This run uses the ASAP7 PDK with modified .lib files. The gates' delay, capacitance and power values were changed, so the results differ from those of the original ASAP7. The other PDK files (.lef, .gds, wire RC) are unchanged.

File: src/rtl/encoder_pkg.sv
// Shared encodings for the RV32I instruction encoder: opcodes, ALU control codes,
// request classes and error codes.
package encoder_pkg;

    localparam logic [6:0] OP_R      = 7'b0110011;
    localparam logic [6:0] OP_IMM    = 7'b0010011;
    localparam logic [6:0] OP_LOAD   = 7'b0000011;
    localparam logic [6:0] OP_BRANCH = 7'b1100011;

    // Same codes the core's ALU control path decodes into.
    localparam logic [2:0] ALU_ADD = 3'b000;
    localparam logic [2:0] ALU_SUB = 3'b001;
    localparam logic [2:0] ALU_AND = 3'b010;
    localparam logic [2:0] ALU_OR  = 3'b011;
    localparam logic [2:0] ALU_SLT = 3'b101;

    localparam logic [31:0] NOP = 32'h0000_0013;

    typedef enum logic [1:0] {
        CLS_R      = 2'b00,
        CLS_I      = 2'b01,
        CLS_LOAD   = 2'b10,
        CLS_BRANCH = 2'b11
    } instr_class_e;

    typedef enum logic [1:0] {
        ERR_NONE      = 2'b00,
        ERR_ALU_OP    = 2'b01,
        ERR_IMM_RANGE = 2'b10,
        ERR_BR_ALIGN  = 2'b11
    } err_code_e;

    function automatic logic [2:0] alu_funct3(input logic [2:0] op);
        logic [2:0] f3;
        f3 = 3'b000;
        case (op)
            ALU_SLT: f3 = 3'b010;
            ALU_OR:  f3 = 3'b110;
            ALU_AND: f3 = 3'b111;
            default: f3 = 3'b000;
        endcase
        return f3;
    endfunction

endpackage

File: src/rtl/sync_fifo.sv
// Single-clock FIFO with first-word-visible head; push is ignored when full.
module sync_fifo #(
    parameter int WIDTH = 64,
    parameter int DEPTH = 4
) (
    input  logic                       clk_i,
    input  logic                       rst_ni,
    input  logic                       push_i,
    input  logic [WIDTH-1:0]           data_i,
    input  logic                       pop_i,
    output logic [WIDTH-1:0]           data_o,
    output logic                       full_o,
    output logic                       empty_o,
    output logic [$clog2(DEPTH+1)-1:0] count_o
);
    localparam int AW = $clog2(DEPTH);
    localparam int CW = $clog2(DEPTH+1);

    logic [WIDTH-1:0] mem_q [DEPTH];
    logic [AW-1:0]    wr_ptr_q, wr_ptr_d;
    logic [AW-1:0]    rd_ptr_q, rd_ptr_d;
    logic [CW-1:0]    count_q, count_d;
    logic             push_ok, pop_ok;

    assign full_o  = (count_q == CW'(DEPTH));
    assign empty_o = (count_q == '0);
    assign count_o = count_q;
    assign data_o  = mem_q[rd_ptr_q];

    always_comb begin
        push_ok  = push_i & ~full_o;
        pop_ok   = pop_i & ~empty_o;
        wr_ptr_d = push_ok ? wr_ptr_q + AW'(1) : wr_ptr_q;
        rd_ptr_d = pop_ok ? rd_ptr_q + AW'(1) : rd_ptr_q;
        count_d  = count_q;
        case ({push_ok, pop_ok})
            2'b10:   count_d = count_q + CW'(1);
            2'b01:   count_d = count_q - CW'(1);
            default: count_d = count_q;
        endcase
    end

    always_ff @(posedge clk_i or negedge rst_ni) begin
        if (!rst_ni) begin
            wr_ptr_q <= '0;
            rd_ptr_q <= '0;
            count_q  <= '0;
        end else begin
            wr_ptr_q <= wr_ptr_d;
            rd_ptr_q <= rd_ptr_d;
            count_q  <= count_d;
        end
    end

    // Storage needs no reset: occupancy alone decides what is visible.
    always_ff @(posedge clk_i) begin
        if (push_ok) begin
            mem_q[wr_ptr_q] <= data_i;
        end
    end

endmodule

File: src/rtl/instr_encoder.sv
// Encodes field-level requests into RV32I words, tags each with a byte address and
// queues {word, addr}; an illegal request halts intake until err_clear_i.
module instr_encoder
    import encoder_pkg::*;
#(
    parameter int          DEPTH     = 4,
    parameter logic [31:0] BASE_ADDR = 32'h0000_0000
) (
    input  logic                       clk_i,
    input  logic                       rst_ni,
    input  logic                       in_valid_i,
    output logic                       in_ready_o,
    input  logic [1:0]                 type_i,
    input  logic [2:0]                 alu_op_i,
    input  logic [4:0]                 rd_i,
    input  logic [4:0]                 rs1_i,
    input  logic [4:0]                 rs2_i,
    input  logic [31:0]                imm_i,
    output logic                       out_valid_o,
    input  logic                       out_ready_i,
    output logic [31:0]                instr_o,
    output logic [31:0]                addr_o,
    output logic [$clog2(DEPTH+1)-1:0] count_o,
    output logic                       err_o,
    output logic [1:0]                 err_code_o,
    input  logic                       err_clear_i
);
    localparam int CW = $clog2(DEPTH+1);

    localparam logic [0:0] ST_RUN  = 1'b0;
    localparam logic [0:0] ST_HALT = 1'b1;

    logic [0:0]   state_q, state_d;
    err_code_e    err_code_q, err_code_d;
    logic [31:0]  next_addr_q, next_addr_d;

    instr_class_e cls;
    logic         op_known;
    logic         imm12_ok, br_range_ok;
    logic [2:0]   funct3;
    logic [6:0]   funct7;
    logic [31:0]  enc_word;
    err_code_e    enc_err;
    logic         accept, push, pop;

    logic         fifo_full, fifo_empty;
    logic [63:0]  fifo_head;
    logic [CW-1:0] fifo_count;

    always_comb begin
        cls         = instr_class_e'(type_i);
        funct3      = alu_funct3(alu_op_i);
        funct7      = (alu_op_i == ALU_SUB) ? 7'b0100000 : 7'b0000000;
        imm12_ok    = ($signed(imm_i) >= -32'sd2048) && ($signed(imm_i) <= 32'sd2047);
        br_range_ok = ($signed(imm_i) >= -32'sd4096) && ($signed(imm_i) <= 32'sd4094);
        op_known    = (alu_op_i == ALU_ADD) || (alu_op_i == ALU_SUB) || (alu_op_i == ALU_AND)
                   || (alu_op_i == ALU_OR)  || (alu_op_i == ALU_SLT);

        enc_word = NOP;
        enc_err  = ERR_NONE;
        // Checks run in priority order: bad op, then range, then branch alignment.
        unique case (cls)
            CLS_R: begin
                enc_word = {funct7, rs2_i, rs1_i, funct3, rd_i, OP_R};
                if (!op_known) enc_err = ERR_ALU_OP;
            end
            CLS_I: begin
                enc_word = {imm_i[11:0], rs1_i, funct3, rd_i, OP_IMM};
                if (!op_known || alu_op_i == ALU_SUB) enc_err = ERR_ALU_OP;
                else if (!imm12_ok)                   enc_err = ERR_IMM_RANGE;
            end
            CLS_LOAD: begin
                enc_word = {imm_i[11:0], rs1_i, 3'b010, rd_i, OP_LOAD};
                if (!imm12_ok) enc_err = ERR_IMM_RANGE;
            end
            CLS_BRANCH: begin
                enc_word = {imm_i[12], imm_i[10:5], rs2_i, rs1_i, 3'b000,
                            imm_i[4:1], imm_i[11], OP_BRANCH};
                if (!br_range_ok)  enc_err = ERR_IMM_RANGE;
                else if (imm_i[0]) enc_err = ERR_BR_ALIGN;
            end
            default: enc_err = ERR_NONE;
        endcase
    end

    assign in_ready_o = (state_q == ST_RUN) & ~fifo_full;
    assign accept     = in_valid_i & in_ready_o;
    assign push       = accept & (enc_err == ERR_NONE);
    assign pop        = out_valid_o & out_ready_i;

    always_comb begin
        state_d     = state_q;
        err_code_d  = err_code_q;
        next_addr_d = push ? next_addr_q + 32'd4 : next_addr_q;
        case (state_q)
            ST_RUN: begin
                if (accept && enc_err != ERR_NONE) begin
                    state_d    = ST_HALT;
                    err_code_d = enc_err;
                end
            end
            default: begin
                if (err_clear_i) begin
                    state_d    = ST_RUN;
                    err_code_d = ERR_NONE;
                end
            end
        endcase
    end

    always_ff @(posedge clk_i or negedge rst_ni) begin
        if (!rst_ni) begin
            state_q     <= ST_RUN;
            err_code_q  <= ERR_NONE;
            next_addr_q <= BASE_ADDR;
        end else begin
            state_q     <= state_d;
            err_code_q  <= err_code_d;
            next_addr_q <= next_addr_d;
        end
    end

    sync_fifo #(
        .WIDTH (64),
        .DEPTH (DEPTH)
    ) u_fifo (
        .clk_i   (clk_i),
        .rst_ni  (rst_ni),
        .push_i  (push),
        .data_i  ({enc_word, next_addr_q}),
        .pop_i   (pop),
        .data_o  (fifo_head),
        .full_o  (fifo_full),
        .empty_o (fifo_empty),
        .count_o (fifo_count)
    );

    assign out_valid_o = ~fifo_empty;
    assign instr_o     = fifo_empty ? NOP : fifo_head[63:32];
    assign addr_o      = fifo_empty ? 32'h0 : fifo_head[31:0];
    assign count_o     = fifo_count;
    assign err_o       = (state_q == ST_HALT);
    assign err_code_o  = err_code_q;

endmodule

File: config.mk
export PLATFORM = asap7
export DESIGN_NAME = instr_encoder
export DESIGN_NICKNAME = d
export VERILOG_FILES = /design/src/rtl/encoder_pkg.sv /design/src/rtl/sync_fifo.sv /design/src/rtl/instr_encoder.sv
export SDC_FILE = /design/constraint.sdc
export NUM_CORES = 1
export LEC_CHECK = 0
export BC_NLDM_LIB_FILES = /design/modified/asap7sc7p5t_AO_RVT_FF_nldm_211120.lib /design/modified/asap7sc7p5t_INVBUF_RVT_FF_nldm_220122.lib /design/modified/asap7sc7p5t_OA_RVT_FF_nldm_211120.lib /design/modified/asap7sc7p5t_SIMPLE_RVT_FF_nldm_211120.lib /design/modified/asap7sc7p5t_SEQ_RVT_FF_nldm_220123.lib
export BUFFER_PORTS_ARGS = -buffer_cell BUFx2_ASAP7_75t_R
export CORE_MARGIN = 1
export CORE_UTILIZATION = 50
export CORNER = BC
export CTS_CLUSTER_DIAMETER = 10
export DETAILED_ROUTE_END_ITERATION = 7
export PLACE_DENSITY_LB_ADDON = 0.15
export SLEW_MARGIN = 20
export SYNTH_ARGS = -nofsm -noshare
export SYNTH_HDL_FRONTEND = slang
export SYNTH_SLANG_ARGS = --single-unit
File: constraint.sdc
# times in ps, capacitances in fF
create_clock -name clk_i -period 270 [get_ports clk_i]
set_input_delay 40.5 -clock clk_i [delete_from_list [all_inputs] [get_ports clk_i]]
set_output_delay 40.5 -clock clk_i [all_outputs]
set_load 1 [all_outputs]
File: asap7_excerpts/config.mk
# Excerpt of asap7/config.mk
# The design's config.mk overrides what is set with ?=.
export DONT_USE_CELLS          = *x1p*_ASAP7* *xp*_ASAP7*
export DONT_USE_CELLS          += SDF* ICG*
export IO_PLACER_H             ?= M4
export IO_PLACER_V             ?= M5
export MIN_ROUTING_LAYER       ?= M2
export MIN_CLK_ROUTING_LAYER   ?= M4
export MAX_ROUTING_LAYER       ?= M7
File: asap7_excerpts/tech.lef
# Excerpt of asap7/lef/asap7_tech_1x_201209.lef
LAYER M1
  TYPE ROUTING ;
  DIRECTION VERTICAL ;
  PITCH 0.036 ;
  WIDTH 0.018 ;
END M1
LAYER M2
  TYPE ROUTING ;
  DIRECTION HORIZONTAL ;
  WIDTH 0.018 ;
  PITCH 0.045 0.036 ;
END M2
LAYER M3
  TYPE ROUTING ;
  DIRECTION VERTICAL ;
  PITCH 0.036 ;
  WIDTH 0.018 ;
END M3
LAYER M4
  TYPE ROUTING ;
  DIRECTION HORIZONTAL ;
  PITCH 0.048 ;
  WIDTH 0.024 ;
END M4
LAYER M5
  TYPE ROUTING ;
  DIRECTION VERTICAL ;
  PITCH 0.048 ;
  WIDTH 0.024 ;
END M5
LAYER M6
  TYPE ROUTING ;
  DIRECTION HORIZONTAL ;
  PITCH 0.064 ;
  WIDTH 0.032 ;
END M6
LAYER M7
  TYPE ROUTING ;
  DIRECTION VERTICAL ;
  PITCH 0.064 ;
  WIDTH 0.032 ;
  TYPE ROUTING ;
  DIRECTION VERTICAL ;
END M7
# Excerpt of asap7/lef/asap7sc7p5t_28_R_1x_220121a.lef
SITE asap7sc7p5t
  CLASS CORE ;
  SIZE 0.054 BY 0.270 ;
END asap7sc7p5t
File: asap7_excerpts/setRC.tcl
# Excerpt of asap7/setRC.tcl
# kohm/um and fF/um, for estimates until the routed wires are extracted.
set_layer_rc -layer M2 -resistance 4.62311E-02 -capacitance 1.84542E-01
set_layer_rc -layer M3 -resistance 3.63251E-02 -capacitance 1.53955E-01
set_layer_rc -layer M4 -resistance 2.03083E-02 -capacitance 1.89434E-01
set_layer_rc -layer M5 -resistance 1.93005E-02 -capacitance 1.71593E-01
set_layer_rc -layer M6 -resistance 1.18619E-02 -capacitance 1.76146E-01
set_layer_rc -layer M7 -resistance 1.25311E-02 -capacitance 1.47030E-01
set_wire_rc -signal -resistance 3.23151E-02 -capacitance 1.73323E-01
set_wire_rc -clock -resistance 5.13971E-02 -capacitance 1.44549E-01
File: asap7_excerpts/modified/cells.lib
/* Modified .lib (not the original ASAP7 values) */
/* Excerpt of the modified library that the flow read. Cells: for some kinds of gate, the type with
   the most instances after synthesis of the first run. It also covers part of the worst setup path
   after synthesis of the first run. Some of that path's arcs have their delay table, with only the
   index points near the path's slews and loads. Further tables are examples, with their first few
   index points only. Units and nominal conditions, the same in each file, are given once.
   Everything else is left out. */
/* /design/modified/asap7sc7p5t_AO_RVT_FF_nldm_211120.lib (modified) */
library (asap7sc7p5t_AO_RVT_FF_nldm_211120) {
  delay_model : table_lookup;
  capacitive_load_unit (1,ff);
  leakage_power_unit : "1pW";
  time_unit : "1ps";
  voltage_unit : "1V";
  input_threshold_pct_fall : 50;
  input_threshold_pct_rise : 50;
  nom_voltage : 0.77;
  output_threshold_pct_fall : 50;
  output_threshold_pct_rise : 50;
  slew_lower_threshold_pct_fall : 10;
  slew_lower_threshold_pct_rise : 10;
  slew_upper_threshold_pct_fall : 90;
  slew_upper_threshold_pct_rise : 90;
  lu_table_template (delay_template_7x7_x1) {
    variable_1 : input_net_transition;
    variable_2 : total_output_net_capacitance;
  }
  cell (AOI21x1_ASAP7_75t_R) {
    area : 0.11664;
    leakage_power () {
      value : 71.9054;
    }
    pin (Y) {
      direction : output;
      function : "(!A1 * !B) + (!A2 * !B)";
      timing () {
        related_pin : "A1";
        timing_sense : negative_unate;
        timing_type : combinational;
        cell_rise (delay_template_7x7_x1) {
          index_1 ("5, 10, 20");
          index_2 ("0.36, 0.72, 1.44");
          values ( \
            "4.71483, 5.53345, 7.09321", \
            "5.4576, 6.36765, 7.95443", \
            "6.47382, 7.52171, 9.39255" \
          );
        }
      }
    }
    pin (A1) {
      direction : input;
      capacitance : 1.153;
    }
    pin (A2) {
      direction : input;
      capacitance : 1.01349;
    }
    pin (B) {
      direction : input;
      capacitance : 1.15471;
    }
  }
}
/* /design/modified/asap7sc7p5t_INVBUF_RVT_FF_nldm_220122.lib (modified) */
library (asap7sc7p5t_INVBUF_RVT_FF_nldm_211120) {
  lu_table_template (delay_template_7x7_x1) {
    variable_1 : input_net_transition;
    variable_2 : total_output_net_capacitance;
  }
  cell (BUFx2_ASAP7_75t_R) {
    area : 0.0729;
    leakage_power () {
      value : 106.984;
    }
    pin (Y) {
      direction : output;
      function : "A";
      timing () {
        related_pin : "A";
        timing_sense : positive_unate;
        timing_type : combinational;
        cell_fall (delay_template_7x7_x1) {
          index_1 ("5, 10, 20");
          index_2 ("5.76, 11.52");
          values ( \
            "18.4499, 25.0448", \
            "19.9797, 26.5726", \
            "22.9599, 29.5127" \
          );
        }
      }
    }
    pin (A) {
      direction : input;
      capacitance : 0.617435;
    }
  }
  cell (INVx1_ASAP7_75t_R) {
    area : 0.04374;
    leakage_power () {
      value : 27.7238;
    }
    pin (Y) {
      direction : output;
      function : "!A";
      timing () {
        related_pin : "A";
        timing_sense : negative_unate;
        timing_type : combinational;
        cell_rise (delay_template_7x7_x1) {
          index_1 ("5, 10");
          index_2 ("0.72, 1.44");
          values ( \
            "4.27289, 5.8976", \
            "5.48885, 7.2811" \
          );
        }
      }
    }
    pin (A) {
      direction : input;
      capacitance : 0.74525;
    }
  }
}
/* /design/modified/asap7sc7p5t_OA_RVT_FF_nldm_211120.lib (modified) */
library (asap7sc7p5t_OA_RVT_FF_nldm_211120) {
  lu_table_template (delay_template_7x7_x1) {
    variable_1 : input_net_transition;
    variable_2 : total_output_net_capacitance;
  }
  power_lut_template (power_template_7x7_x1) {
    variable_1 : input_transition_time;
    variable_2 : total_output_net_capacitance;
  }
  cell (OA21x2_ASAP7_75t_R) {
    area : 0.10206;
    leakage_power () {
      value : 113.657;
    }
    pin (Y) {
      direction : output;
      function : "(A1 * B) + (A2 * B)";
      timing () {
        related_pin : "A1";
        timing_sense : positive_unate;
        timing_type : combinational;
        cell_rise (delay_template_7x7_x1) {
          index_1 ("5, 10, 20");
          index_2 ("1.44, 2.88, 5.76");
          values ( \
            "10.2571, 11.9166, 14.7594", \
            "11.2155, 12.8755, 15.716", \
            "13.053, 14.6959, 17.5306" \
          );
        }
      }
      internal_power () {
        related_pin : "B";
        when : "(!A1 * A2)";
        rise_power (power_template_7x7_x1) {
          index_1 ("5, 10, 20");
          index_2 ("1.44, 2.88, 5.76");
          values ( \
            "0.207834, 0.217452, 0.22817", \
            "0.202186, 0.211166, 0.222454", \
            "0.197634, 0.20406, 0.208018" \
          );
        }
      }
    }
    pin (A1) {
      direction : input;
      capacitance : 0.494686;
    }
    pin (A2) {
      direction : input;
      capacitance : 0.518792;
    }
    pin (B) {
      direction : input;
      capacitance : 0.509057;
    }
  }
}
/* /design/modified/asap7sc7p5t_SIMPLE_RVT_FF_nldm_211120.lib (modified) */
library (asap7sc7p5t_SIMPLE_RVT_FF_nldm_250407) {
  lu_table_template (delay_template_7x7) {
    variable_1 : input_net_transition;
    variable_2 : total_output_net_capacitance;
  }
  power_lut_template (power_template_7x7) {
    variable_1 : input_transition_time;
    variable_2 : total_output_net_capacitance;
  }
  cell (AND2x2_ASAP7_75t_R) {
    area : 0.08748;
    cell_leakage_power : 88.6478;
    leakage_power () {
      value : 88.6478;
    }
    pin (Y) {
      direction : output;
      function : "(A * B)";
    }
    pin (A) {
      direction : input;
      capacitance : 0.576838;
    }
    pin (B) {
      direction : input;
      capacitance : 0.588551;
    }
  }
  cell (AND3x1_ASAP7_75t_R) {
    area : 0.08748;
    pin (Y) {
      direction : output;
      function : "(A * B * C)";
      timing () {
        related_pin : "B";
        timing_sense : positive_unate;
        timing_type : combinational;
        cell_fall (delay_template_7x7) {
          index_1 ("10, 20, 40");
          index_2 ("1.44, 2.88, 5.76, 11.52");
          values ( \
            "12.6918, 15.7824, 21.7203, 33.4607", \
            "15.0831, 18.2112, 24.1644, 35.9105", \
            "18.369, 21.542, 27.5524, 39.327" \
          );
        }
      }
    }
    pin (A) {
      direction : input;
      capacitance : 0.666388;
    }
    pin (B) {
      direction : input;
      capacitance : 0.624696;
    }
    pin (C) {
      direction : input;
      capacitance : 0.658325;
    }
  }
  cell (NAND2x1_ASAP7_75t_R) {
    area : 0.08748;
    cell_leakage_power : 70.8321;
    leakage_power () {
      value : 70.8321;
    }
    pin (Y) {
      direction : output;
      function : "(!A) + (!B)";
      timing () {
        related_pin : "A";
        timing_sense : negative_unate;
        timing_type : combinational;
        cell_rise (delay_template_7x7) {
          index_1 ("5, 10, 20");
          index_2 ("0.72, 1.44");
          values ( \
            "6.66925, 8.39119", \
            "8.07882, 9.81105", \
            "10.5731, 12.6342" \
          );
        }
      }
      internal_power () {
        related_pin : "B";
        rise_power (power_template_7x7) {
          index_1 ("5, 10");
          index_2 ("0.72, 1.44");
          values ( \
            "0.406617, 0.444564", \
            "0.370859, 0.403782" \
          );
        }
      }
    }
    pin (A) {
      direction : input;
      capacitance : 0.938713;
    }
    pin (B) {
      direction : input;
      capacitance : 0.940078;
    }
  }
  cell (NOR2x1_ASAP7_75t_R) {
    area : 0.08748;
    cell_leakage_power : 58.2586;
    leakage_power () {
      value : 58.2586;
    }
    pin (Y) {
      direction : output;
      function : "(!A * !B)";
      timing () {
        related_pin : "A";
        timing_sense : negative_unate;
        timing_type : combinational;
        cell_rise (delay_template_7x7) {
          index_1 ("5, 10, 20");
          index_2 ("0.72, 1.44");
          values ( \
            "4.53052, 5.7919", \
            "5.3443, 6.64594", \
            "6.39271, 7.94462" \
          );
        }
      }
    }
    pin (A) {
      direction : input;
      capacitance : 1.04586;
    }
    pin (B) {
      direction : input;
      capacitance : 1.06002;
    }
  }
  cell (OR2x2_ASAP7_75t_R) {
    area : 0.08748;
    cell_leakage_power : 147.383;
    leakage_power () {
      value : 147.383;
    }
    pin (Y) {
      direction : output;
      function : "(A) + (B)";
    }
    pin (A) {
      direction : input;
      capacitance : 0.694684;
    }
    pin (B) {
      direction : input;
      capacitance : 0.692171;
    }
  }
  cell (OR3x1_ASAP7_75t_R) {
    area : 0.08748;
    pin (Y) {
      direction : output;
      function : "(A) + (B) + (C)";
      timing () {
        related_pin : "A";
        timing_sense : positive_unate;
        timing_type : combinational;
        cell_fall (delay_template_7x7) {
          index_1 ("10, 20, 40");
          index_2 ("0.72, 1.44");
          values ( \
            "18.4614, 20.914", \
            "21.1958, 23.6464", \
            "25.4719, 28.0056" \
          );
        }
      }
    }
    pin (A) {
      direction : input;
      capacitance : 0.790971;
    }
    pin (B) {
      direction : input;
      capacitance : 0.741956;
    }
    pin (C) {
      direction : input;
      capacitance : 0.781984;
    }
  }
  cell (OR4x1_ASAP7_75t_R) {
    area : 0.10206;
    pin (Y) {
      direction : output;
      function : "(A) + (B) + (C) + (D)";
      timing () {
        related_pin : "D";
        timing_sense : positive_unate;
        timing_type : combinational;
        cell_fall (delay_template_7x7) {
          index_1 ("5, 10, 20");
          index_2 ("1.44, 2.88, 5.76");
          values ( \
            "27.2209, 31.7396, 39.3463", \
            "27.9821, 32.496, 40.102", \
            "29.4356, 33.9493, 41.5415" \
          );
        }
      }
    }
    pin (A) {
      direction : input;
      capacitance : 0.794885;
    }
    pin (B) {
      direction : input;
      capacitance : 0.74251;
    }
    pin (C) {
      direction : input;
      capacitance : 0.740924;
    }
    pin (D) {
      direction : input;
      capacitance : 0.762836;
    }
  }
  cell (TIEHIx1_ASAP7_75t_R) {
    area : 0.04374;
    cell_leakage_power : 0.882143;
    leakage_power () {
      value : 0.882143;
    }
    pin (H) {
      direction : output;
      function : "1";
    }
  }
  cell (XOR2x2_ASAP7_75t_R) {
    area : 0.16038;
    cell_leakage_power : 189.264;
    leakage_power () {
      value : 189.264;
    }
    pin (Y) {
      direction : output;
      function : "(A * !B) + (!A * B)";
      timing () {
        related_pin : "B";
        timing_sense : non_unate;
        timing_type : combinational;
        cell_rise (delay_template_7x7) {
          index_1 ("10, 20, 40");
          index_2 ("1.44, 2.88");
          values ( \
            "18.5362, 20.453", \
            "20.6972, 22.6123", \
            "23.9302, 25.8367" \
          );
        }
      }
    }
    pin (A) {
      direction : input;
      capacitance : 1.18503;
    }
    pin (B) {
      direction : input;
      capacitance : 1.28727;
    }
  }
}
/* /design/modified/asap7sc7p5t_SEQ_RVT_FF_nldm_220123.lib (modified) */
library (asap7sc7p5t_SEQ_RVT_FF_nldm_220123) {
  lu_table_template (delay_template_7x7) {
    variable_1 : input_net_transition;
    variable_2 : total_output_net_capacitance;
  }
  power_lut_template (passive_power_template_7x1) {
    variable_1 : input_transition_time;
  }
  cell (DFFHQNx1_ASAP7_75t_R) {
    area : 0.2916;
    leakage_power () {
      value : 206.456;
    }
    pin (QN) {
      direction : output;
      function : "IQN";
      timing () {
        related_pin : "CLK";
        timing_sense : non_unate;
        timing_type : rising_edge;
        cell_rise (delay_template_7x7) {
          index_1 ("5, 10");
          index_2 ("0.72, 1.44");
          values ( \
            "31.0545, 34.1193", \
            "32.5016, 35.5298" \
          );
        }
      }
    }
    pin (CLK) {
      direction : input;
      capacitance : 0.438488;
      internal_power () {
        when : "(!D * !QN)";
        fall_power (passive_power_template_7x1) {
          index_1 ("5, 10");
          values ( \
            "1.02191, 1.01366" \
          );
        }
      }
    }
    pin (D) {
      direction : input;
      capacitance : 0.521934;
    }
    ff (IQN,IQNN) {
      clocked_on : "CLK";
      next_state : "!D";
    }
  }
}
# results with the modified .lib
==> Cells and area after synthesis of the first run, for the excerpt's cell types <==
{ "synth_cells_by_type": {"columns": ["lib_cell", "count", "total_area_um2"], "rows": [
  ["DFFHQNx1", 232, 67.651],
  ["NAND2x1", 185, 16.184],
  ["AND2x2", 158, 13.822],
  ["OA21x2", 157, 16.023],
  ["INVx1", 142, 6.211],
  ["BUFx2", 128, 9.331],
  ["AOI21x1", 111, 12.947],
  ["OR2x2", 39, 3.412],
  ["OR4x1", 23, 2.347],
  ["XOR2x2", 18, 2.887],
  ["OR3x1", 15, 1.312],
  ["AND3x1", 14, 1.225],
  ["NOR2x1", 8, 0.700],
  ["TIEHIx1", 1, 0.044],
  ["types not in the excerpt (21)", 274, 42.005],
  ["total", 1505, 196.101]
]} }

==> Cell delays on the worst setup path before layout of the first run <==
No wires, ideal clock.
{ "synth_path_start": {"kind": "input to register", "port_arrival_ps": 40.5} }
{ "synth_path_arcs": {"columns": ["lib_cell", "pins", "edge_in_out", "in_slew_ps", "fanout", "load_fF", "arc_delay_ps"], "rows": [
  ["OR4x1", "D -> Y", "fall -> fall", 0.0, 2, 2.08, 28.5],
  ["OR3x1", "C -> Y", "fall -> fall", 16.2, 2, 1.23, 22.6],
  ["OR4x1", "B -> Y", "fall -> fall", 10.7, 2, 1.78, 27.7],
  ["AND3x1", "B -> Y", "fall -> fall", 14.7, 5, 3.47, 18.2],
  ["OR3x1", "A -> Y", "fall -> fall", 16.8, 1, 0.62, 20.0],
  ["BUFx2", "A -> Y", "fall -> fall", 7.9, 7, 6.56, 20.2],
  ["BUFx3", "A -> Y", "fall -> fall", 18.3, 10, 8.23, 21.6],
  ["OR5x1", "E -> Y", "fall -> fall", 16.0, 1, 1.28, 34.3],
  ["XOR2x2", "B -> Y", "fall -> rise", 14.1, 1, 0.52, 18.2]
]} }
{ "synth_path_end": {"arrival_time_ps": 251.6, "t_required_ps": 256.7, "setup_slack_ps": 5.0} }

# results with the modified .lib
==> results.md, run 1 <==
- Status: finished, violations left
- Failing checks: negative hold slack
- Combinational Power Share: 44.0%
- Clock Path Buffers: 3
- Syn Area/Cell: 0.130 µm²
- First-pass GRT wire length: 6.50 mm
- Worst hold slack: -0.914 ps
- Warnings, synthesis: 1
- Clock share of power: 11.4%
- Die ar.: 475 µm²
- Crit Path Max Fanout: 40
- CP endpoint kind: output pin
- Top post-synthesis cells by area: DFFHQNx1 34%, NAND2x1 8.3%, OA21x2 8.2%
- Crit path launch: u_fifo.rd_ptr_q[0]
- All-Layer GR Usage: 10.4%
- Adder-cell area share of the yosys netlist: 0%
- VDD IR max: 10.8 mV
- CTS clk-pin slew, worst paths: 11 ps
- Wire length per cell: 2.29 µm
- Max-cap viol count: 0
- RR Startpoint: next_addr_q[5]
- Vias: 13600
- Seq/Total Area, Yosys: 42.2%
- Worst setup path class: register to output pin
- Vias in the first global route: 12200
- Worst path arrival time: 225 ps
- Fin crit share: 98.3%
- Num CTS Buffers: 29
- Share of cells above drive strength 1: 47.9%
- Top FF cell, synth: DFFHQNx1
- Pre-antenna DRT Iters: 4
- CTS H-tree depth: 1
- Pwr Density: 42100 nW/µm²
- Fillers: a little over 2000
- Power Total: 0.00934 W
- Final-report hold violation count: 1
- DP HPWL: 2.79 mm
- Clock Skews: about 5.7 ps
- Final slew viol count: 0
- Clk sinks: 272
- Io pins: around 130
- # DRC: 0
- Die width: 21.8 µm
- RSZ-0062 raised after global routing: yes
- Post-synthesis cell type count: 35
- Area of the multi-input gates: slightly below 100 µm²
- Die Height: 21.8 µm
- Pleak: 164 nW
- NetSw: around 0.0025 W
- Count of state elements after synthesis: between 200 and 300
- Diodes inserted: 0
- Crit start category: register
- Vias per Instance: 7.36
- Synthesized cell area: 196 µm²
- Initial core utilization: 50.3%
- Detailed Route WL: 4.24 mm
- Pin count of the biggest net entering global routing: 87
- Placer congestion estimate: 0.547
- F_max: 3.77 GHz
- Core Region: 390 µm²
- HP Class: primary input to async pin
- Largest family of logic cells by synthesized area: compound AO/OA/AOI/OAI gates
- Min Tclk post-route: 265 ps
- # rows: 73
- Area delta synth->final: 13.2%
- CTS tree: built
- Most frequent cells in the layout: 232 x DFFHQNx1, 171 x BUFx2, 165 x NAND2x1, 157 x OA21x2, 157 x AND2x2
- Post-synthesis xor/xnor area fraction: 2.54%
- Clock Tree Root: BUFx4
- Commonest non-fill, non-tap cell in the layout: DFFHQNx1
- Post-synthesis compound-gate area fraction: between 20% and 30%
- Synth Instances: 1505
- Final ANT Viol Nets: 0
- Worst-Skew Late Latency: 72 ps
- Switching Share: 27.0%
- Grt ovf: 0
- Worst EP required: between 200 and 250 ps
- Slew headroom: 56.0%
- Area leader, netlist: DFFHQNx1
- Async SR Flop Fraction: 14.7%
- Yosys top cell area share: 34.5%
- Finish-stage setup viols: 0
- Simple-gate portion of the synthesized area: 22.3%
- Nets@finish: 1739
- DRT iter0 DRCs: 209
- Slew at the pin closest to its max-slew limit: 141 ps
- IO Port Bufs: roughly 120
- Sequential share of power: between 40 and 50%
- Pint: ~0.007 W
- Reg area: 82.8 µm²
-- what timing repair did --
action / CTS / global route
hold buffers: 34 / 4
setup endpoints to repair: 57 / 52
cloned: 0 / 3
hold endpoints to repair: 114 / 7
pin swaps: 0 / 14
setup buffers: 4 / 3
resized for setup: 3 / 33
-- sequential cells by signal, summed over array words and instances, names as in the netlist --
| signal | count |
|---|---|
| u_fifo.rd_ptr_q | 2 |
| err_code_o | 2 |
| u_fifo.wr_ptr_q | 2 |
| err_o | 1 |
| u_fifo.mem_q | 232 |
| next_addr_q | 30 |
| u_fifo.count_o | 3 |
-- cells in the mapped netlist (all sizes together), types with 10 or more instances --
library cell / number
XNOR2: 13
OR2: 40
XOR2: 18
AND4: 10
DFFASRHQN: 40
BUF: 135
AND3: 14
AO21: 50
OR4: 23
INV: 142
OA211: 116
OR3: 16
AND2: 159
AOI21: 111
DFFHQN: 232
NAND2: 185
OR5: 11
OA21: 157
-- through the flow --
stage	TNS, ps	util (%)	cell area [µm²]	setup slack (ps)	std cells
finish	0	57.0	222	4.67	1850
CTS	0	56.2	219	2.54	1840
global route	-46.8	57.0	222	-5.04	1850
floorplan	0	-	198	5.05	1549
detailed placement	-279	53.6	209	-7.59	1749
global placement	-115	53.6	209	-5.01	1749
-- per-layer routing --
| layer | wire length [µm] | GRT usage [%] | vias to the layer above | part of all wire [%] |
|---|---|---|---|---|
| M7 | 0 | 0 | - | 0 |
| M2 | 1690 | 24.9 | 7536 | 40 |
| M1 | - | - | 5276 | - |
| M5 | 108 | 1.73 | 0 | 2.6 |
| M3 | 2090 | 21.9 | 681 | 49 |
| M4 | 344 | 2.06 | 117 | 8.1 |
| M6 | 0 | 0 | 0 | 0 |
-- logic make-up (layout without fill, tap and decap cells) --
family,after synthesis,after routing
other,2,46
XOR/XNOR,31,31
AND/OR/NAND/NOR,479,479
AO/OA/AOI/OAI,444,444
flip-flops,272,272
buffers and inverters,277,432
-- area by class of cell --
class | instances | share of cell area [%]
multi-input combinational | 954 | 44.2
tie | 46 | 0.907
clock buffer | 49 | 3.04
tap | 146 | 1.92
sequential | 272 | 37.3
timing repair buffer | 237 | 9.69
clock inverter | 4 | 0.0854
inverter | 142 | 2.81
-- worst max-delay path: stages, from the launching register on --
cell and delay, ps:
DFFASRHQNx1 42, BUFx6f 18, BUFx10 22, NAND2x1 15, OA211x2 13, OA21x2 10
BUFx2 12
-- path summary, 6_finish.rpt --
check                                      end  slack [ps]  depth (start not counted)
min in group clk_i         u_fifo.mem_q[0][50]           5                          4
max reg2reg                    next_addr_q[30]          13                          7
min                          u_fifo.count_o[1]        -0.9                          2
max in group asynchronous       next_addr_q[7]         237                          2
max                                instr_o[30]           5                          6
min reg2reg                u_fifo.mem_q[3][53]          37                          2
-- power by group through the flow --
stage                     logic (W)  registers [W]  clock network (W)
final                       0.00411        0.00417            0.00107
after global routing        0.00430        0.00420            0.00113
after CTS                   0.00400        0.00415            0.00108
after detailed placement    0.00394        0.00423                  0
after global placement      0.00391        0.00423                  0
after floorplan             0.00335        0.00410                  0
Note: power is estimated with default switching activity, not from simulation.
==> inputs of run 2 (changes only) <==
Settings changed: SYNTH_HIERARCHICAL set to 1, SYNTH_MINIMUM_KEEP_SIZE set to 0.
# results with the modified .lib
==> results.md, run 2 <==
- Placer congestion estimate: 0.551 (+0.68%)
- Failing checks: negative setup slack
- Max-cap viol count: 0 (unchanged)
- Seq/Total Area, Yosys: 42.5% (+0.28 points)
- Power Total: 0.0107 W (+15%)
- Area leader, netlist: DFFHQNx1
- Die Height: 22.6 µm (+3.4%)
- CP endpoint kind: output pin
- Synth Instances: 1678 (+11%)
- Biggest register: u_fifo/mem_q
- DP HPWL: 2.82 mm (+1.2%)
- Family with the most delay on the worst path: buffers and inverters
- Worst hold slack: 3.54 ps (+4.45 ps)
- Crit path max-delay cell type: DFFASRHQNx1
- Slew at the pin closest to its max-slew limit: 128 ps (-13.1 ps)
- IO Port Bufs: 128 (+4.9%)
- Top post-synthesis cells by area: DFFHQNx1 35%, AO21x1 12%, NOR2x1 8.3%
- Sequential share of power: 42.2% (-2.4 points)
- Crit Path Max Fanout: 7 (-83%)
- Critical path's most frequent cell: BUFx12f
- Die width: 22.6 µm (+3.4%)
- Largest family of logic cells by synthesized area: simple AND/OR/NAND/NOR gates
- Commonest non-fill, non-tap cell in the layout: AO21x1
- Clock Tree Root: BUFx4
- All-Layer GR Usage: 10.1% (-0.37 points)
- Worst setup path class: register to output pin
- Num CTS Buffers: 30 (+3.4%)
- Final-report hold violation count: 0 (-1)
- Most frequent cells in the layout: 282 x AO21x1, 256 x DFFHQNx1, 200 x NOR2x1, 181 x INVx1, 148 x BUFx2
- Min Tclk post-route: 273 ps (+8.13 ps)
- Max reg flops: 256 (+10%)
- RSZ-0062 raised after global routing: yes
- Commonest cells in the netlist: 282 x AO21x1, 256 x DFFHQNx1, 200 x NOR2x1
- Core Region: 416 µm² (+6.7%)
- Finish-stage setup viols: 16 (+16)
- Worst setup margin: -3.46 ps (-8.13 ps)
- Combinational Power Share: 46.6% (+2.6 points)
- Post-synthesis xor/xnor area fraction: 2.30% (-0.24 points)
- Yosys top cell area share: 35.3% (+0.83 points)
- Syn Area/Cell: 0.126 µm² (-3.4%)
- VDD IR max: 13.0 mV (+21%)
- Clock Skews: 5.61 ps (-0.137 ps)
- Area after DPL: 224 µm² (+7.3%)
- Worst-Skew Late Latency: 74 ps (+2 ps)
- First-pass GRT wire length: 6.77 mm (+4.2%)
- Worst EP required: 230 ps (about the same)
- Post-synthesis compound-gate area fraction: 22.5% (-2.1 points)
- Pint: 0.00780 W (+14%)
- Buffers and inverters on the worst path: 4 (+1)
- Count of state elements after synthesis: 296 (+8.8%)
- HP Class: primary input to async pin
- Status: finished, violations left
- Final Instance Area: 248 µm² (+12%)
- Share of cells above drive strength 1: 35.2% (-13 points)
- Slowest cell delay on critical path: 42 ps (about the same)
- Die ar.: 509 µm² (+7.0%)
- Cells along the critical path: BUFx6f > BUFx12f > BUFx12f > NAND2x1 > OA211x2 > AO21x1 > AND2x2 > BUFx3
- Io pins: 129 (unchanged)
- Fillers: 2326 (+14%)
- Top FF cell, synth: DFFHQNx1
- # rows: 75 (+2.7%)
- Pleak: 184 nW (+12%)
- Clk sinks: 296 (+8.8%)
- CTS H-tree depth: 1 (unchanged)
- Fin cells: 2118 (+14%)
- Adder-cell area share of the yosys netlist: 0% (unchanged)
- Area delta synth->final: 17.3%
- Warnings, synthesis: 33 (+32)
- Grt ovf: 0 (unchanged)
- Wire length per cell: 2.22 µm (-3.2%)
- Switching Share: 27.3% (+0.21 points)
- Clock Path Buffers: 3 (unchanged)
- Vias per Instance: 7.04 (-4.3%)
- Pwr Density: 43300 nW/µm² (+2.8%)
- Vias: 14900 (+9.6%)
- CTS tree: built
- NetSw: 0.00292 W (+16%)
- Detailed Route WL: 4.69 mm (+11%)
- Placed Instances: 1970 (+13%)
- Top-count cell post-synth: AO21x1
- Post-synthesis cell type count: 36 (+2.9%)
- Async SR Flop Fraction: 13.5% (-1.2 points)
- Diodes inserted: 0 (unchanged)
- Fin crit share: 101% (+3.0 points)
- Slew headroom: 60.1% (+4.1 points)
- Simple-gate portion of the synthesized area: 23.5% (+1.2 points)
- Pin count of the biggest net entering global routing: 85 (-2.3%)
- Synthesized cell area: 211 µm² (+7.7%)
- F_max: 3.66 GHz (-3.0%)
- # DRC: 0 (unchanged)
- Vias in the first global route: 13500 (+11%)
- CTS clk-pin slew, worst paths: 13 ps (+2 ps)
- Final slew viol count: 0 (unchanged)
- DRT iter0 DRCs: 308 (+47%)
- Final ANT Viol Nets: 0 (unchanged)
- Pre-CTS setup slack: -14.3 ps (-6.68 ps)
- Initial core utilization: 50.8% (+0.51 points)
- Crit start category: register
- Nets@finish: 2003 (+15%)
- Clock share of power: 11.2% (-0.2 points)
- Worst path arrival time: 233 ps (+8 ps)
- Pre-antenna DRT Iters: 4 (unchanged)
-- run 2: cell types whose count changed in the layout (fill, tap and decap cells not counted), moves of 24 or more --
cell / delta
BUFx3: +37
OA211x2: -46
DFFHQNx1: +24
NAND2x1: -55
AOI21x1: -111
OR2x2: -32
AND3x1: +60
AO21x2: +53
INVx1: +38
AND2x2: -95
NOR2x1: +192
OA21x2: -81
AO21x1: +232
-- run 2: path summary, 6_finish.rpt --
| path | startpoint | end | slack, ps | cells after the start |
|---|---|---|---|---|
| setup / recovery | u_fifo/rd_ptr_q[0] | instr_o[5] | -3 | 8 |
| hold / removal | rst_ni | next_addr_q[10] | 4 | 3 |
| setup reg to reg | next_addr_q[6] | next_addr_q[21] | 9 | 8 |
| hold reg to reg | u_fifo/mem_q[1][12] | u_fifo/mem_q[1][12] | 38 | 2 |
| max in group asynchronous | rst_ni | next_addr_q[2] | 217 | 4 |
| min in group clk_i | rs2_i[0] | u_fifo/mem_q[2][52] | 5 | 4 |
-- run 2: what timing repair did --
| item | in CTS | in global routing |
|---|---|---|
| endpoints found under the setup margin | 63 | 65 |
| cloned | 1 | 26 |
| hold endpoints to repair | 124 | 14 |
| setup buffers | 4 | 10 |
| pin swaps | 12 | 15 |
| resized for setup | 43 | 145 |
| hold buffers | 46 | 8 |
-- run 2: per-stage QoR --
| step | util, % | TNS (ps) |
|---|---|---|
| global route | 59.6 | -469 |
| CTS | 57.3 | -33.4 |
| floorplan | - | -330 |
| detailed placement | 54.0 | -1459 |
| finish | 59.6 | -27.5 |
| global placement | 54.0 | -1139 |
-- run 2: logic make-up after synthesis --
| family | count (synthesis) |
|---|---|
| simple gates | 555 |
| compound gates | 493 |
| buf+inv | 301 |
| flops | 296 |
| xor+xnor | 30 |
| other cells | 3 |
-- run 2: layer usage --
metal  up-vias  GRT usage (%)  wire, µm
M1        5966              -         -
M2        8115           25.5      1980
M3         723           19.6      2220
M4         109           2.15       386
M5           0           1.92       114
M6           0              0         0
M7           -              0         0
-- run 2: worst register-to-register path: cells and delay by family, from the launching register on --
| family | cells | stage delay [ps] |
|---|---|---|
| DFF | 1 | 41 |
| and+or+nand+nor | 5 | 159 |
| buffers and inverters | 2 | 39 |
| xor gates and xnor gates | 1 | 7 |
-- run 2: power by group through the flow --
stage          clock, W  combinational, W  sequential [W]
2_1_floorplan         0           0.00370         0.00454
3_3_place_gp          0           0.00420         0.00457
3_5_place_dp          0           0.00422         0.00457
4_1_cts         0.00122           0.00440         0.00451
5_1_grt         0.00127           0.00520         0.00456
6_report        0.00120           0.00500         0.00453
-- run 2: area by class of cell --
class	count	area [µm²]	area share, %
clock buffer	51	7.70	3.11
clock inverter	3	0.146	0.0588
inverter	181	8.00	3.23
multi-input combinational	1078	105	42.2
sequential	296	89.8	36.2
tap	150	4.37	1.77
tie	64	2.80	1.13
timing repair buffer	295	30.4	12.2
==> inputs of run 3 (changes only) <==
==> constraint.sdc (replaced) <==
# times in ps, capacitances in fF
create_clock -name clk_i -period 270 [get_ports clk_i]
set_input_delay 13.5 -clock clk_i [delete_from_list [all_inputs] [get_ports clk_i]]
set_output_delay 13.5 -clock clk_i [all_outputs]
set_load 1 [all_outputs]
# results with the modified .lib
==> results.md, run 3 (synthesized netlist as in run 2, its figures left out) <==
- RSZ-0062 raised after global routing: yes
- CTS clk-pin slew, worst paths: 12 ps (about the same)
- Most frequent cells in the layout: 302 x BUFx2, 282 x AO21x1, 256 x DFFHQNx1, 200 x NOR2x1, 182 x INVx1
- # DRC: 0 (unchanged)
- Pleak: 175 nW (-4.6%)
- Worst Reg-to-Reg Cells: 7 (-1)
- Power Total: 0.0102 W (-5.0%)
- Clock Skews: 5.75 ps (+0.145 ps)
- Setup tns final: -95.5 ps (-68.1 ps)
- Vias: 15200 (+1.8%)
- Worst-Skew Late Latency: 74 ps (about the same)
- Grt ovf: 0 (unchanged)
- CTS tree: built
- DP HPWL: 2.76 mm (-2.2%)
- Hold Path Stages: 7
- Placer congestion estimate: 0.550 (about the same)
- Worst path arrival time: 263 ps (+30 ps)
- Placed Instances: 1946 (-1.2%)
- Crit start category: register
- Pint: 0.00745 W (-4.6%)
- Die ar.: 509 µm² (unchanged)
- Crit Path Max Fanout: 39 (+32)
- Worst EP required: 257 ps (+27 ps)
- Wire length per cell: 2.09 µm (-5.9%)
- Final Instance Area: 245 µm² (-1.2%)
- Die Height: 22.6 µm (unchanged)
- Io pins: 129 (unchanged)
- All-Layer GR Usage: 10.3% (+0.20 points)
- Detailed Route WL: 4.53 mm (-3.5%)
- Worst Hold Endpoint: err_code_o[0]
- Core Region: 416 µm² (unchanged)
- Fillers: 2252 (-3.2%)
- VDD IR max: 14.7 mV (+13%)
- Pwr Density: 41600 nW/µm² (-3.8%)
- Final ANT Viol Nets: 0 (unchanged)
- Vias in the first global route: 13900 (+2.8%)
- Area delta synth->final: 15.9%
- Pin count of the biggest net entering global routing: 147 (+73%)
- IO Port Bufs: 128 (unchanged)
- Diodes inserted: 0 (unchanged)
- # rows: 75 (unchanged)
- Clock share of power: 11.3% (about the same)
- Num CTS Buffers: 30 (unchanged)
- Combinational Power Share: 44.5% (-2.1 points)
- Vias per Instance: 6.99 (-0.69%)
- Final slew viol count: 0 (unchanged)
- HP Class: primary input to register
- Hold_sp: imm_i[18]
- Pre-CTS setup slack: 5.32 ps (+19.6 ps)
- F_max: 3.62 GHz (-1.1%)
- Fin crit share: 102% (+1.1 points)
- Share of cells above drive strength 1: 36.0% (+0.79 points)
- Clock Path Buffers: 3 (unchanged)
- Min Tclk post-route: 276 ps (+2.90 ps)
- First-pass GRT wire length: 6.92 mm (+2.2%)
- Area after DPL: 223 µm² (-0.80%)
- R2R setup slack: 9 ps (about the same)
- Slew headroom: 59.8% (-0.35 points)
- Initial core utilization: 50.8% (unchanged)
- Die width: 22.6 µm (unchanged)
- Finish-stage setup viols: 22 (+6)
- R2r endpoint: next_addr_q[18]
- Biggest register: u_fifo/mem_q
- Final-report hold violation count: 0 (unchanged)
- Sequential share of power: 44.2% (+2.0 points)
- Status: finished, violations left
- Commonest non-fill, non-tap cell in the layout: BUFx2
- Pre-antenna DRT Iters: 4 (unchanged)
- CTS H-tree depth: 1 (unchanged)
- Max reg flops: 256 (unchanged)
- Worst setup margin: -6.36 ps (-2.90 ps)
- Max-cap viol count: 0 (unchanged)
- NetSw: 0.00275 W (-6.1%)
- Worst setup path class: register to output pin
- RR Startpoint: next_addr_q[5]
- Slew at the pin closest to its max-slew limit: 129 ps (+1.13 ps)
- Nets@finish: 2057 (+2.7%)
- Fin cells: 2172 (+2.5%)
- Failing checks: negative setup slack
- Clk sinks: 296 (unchanged)
- DRT iter0 DRCs: 329 (+6.8%)
- Switching Share: 26.9% (-0.32 points)
- Clock Tree Root: BUFx4
- CP endpoint kind: output pin
-- run 3: cell types whose count changed in the layout (fill, tap and decap cells not counted), moves of 5 or more --
cell     change
AND2x2       +5
AND2x4       -5
BUFx12f     -15
BUFx2      +154
BUFx3       -53
BUFx4f       -5
BUFx6f      -21
BUFx8        -6
NAND2x1     +17
NAND2x2     -17
-- run 3: through the flow --
step	util, %	hold WS (ps)
after floorplan	-	-2.05
after global placement	53.5	22.1
after detailed placement	53.5	22.4
after CTS	58.2	1.17
after global routing	58.9	1.11
final	58.9	4.26
-- run 3: final cells by class --
| type | count | area (µm²) | share of cell area (%) |
|---|---|---|---|
| clock buffers | 51 | 7.20 | 2.94 |
| flip-flops and latches | 296 | 89.8 | 36.7 |
| multi-input cells | 1078 | 103 | 42.2 |
| tie cells | 64 | 2.80 | 1.14 |
| inverters | 181 | 7.92 | 3.23 |
| clock inverters | 3 | 0.160 | 0.0655 |
| repair buffers | 349 | 29.4 | 12.0 |
| well taps | 150 | 4.37 | 1.79 |
-- run 3: worst max path at each step --
stage / start / end / depth (start not counted)
global route: u_fifo/count_o[2] / instr_o[24] / 6
detailed placement: imm_i[29] / u_fifo/mem_q[2][50] / 11
global placement: imm_i[29] / u_fifo/mem_q[0][41] / 11
floorplan: imm_i[29] / u_fifo/mem_q[0][37] / 12
CTS: u_fifo/count_o[2] / addr_o[1] / 6
finish: u_fifo/count_o[2] / addr_o[1] / 6
-- run 3: power groups by stage --
stage	combinational, W	clock [W]	sequential, W
after global routing	0.00474	0.00121	0.00454
after global placement	0.00418	0	0.00457
after detailed placement	0.00421	0	0.00457
after floorplan	0.00368	0	0.00454
final	0.00454	0.00115	0.00451
after CTS	0.00433	0.00116	0.00450
-- run 3: per-layer routing --
metal	wire length, µm	vias to the layer above	global-route usage (%)
M1	-	6074	-
M2	1850	8197	24.9
M3	2140	789	20.7
M4	405	128	2.40
M5	134	0	2.03
M6	0	0	0
M7	0	-	0
-- run 3: what timing repair did --
item | CTS | global route
setup buffers | 0 | 4
setup endpoints to repair | 0 | 50
gates resized for setup | 0 | 31
hold endpoints to repair | 160 | 0
hold buffers | 162 | 0
-- run 3: worst max-delay path, stage by stage, from the launching register on --
cell,delay (ps)
DFFASRHQNx1,43
BUFx6f,17
AND3x1,18
INVx1,10
BUFx6f,18
AND2x4,29
BUFx2,13
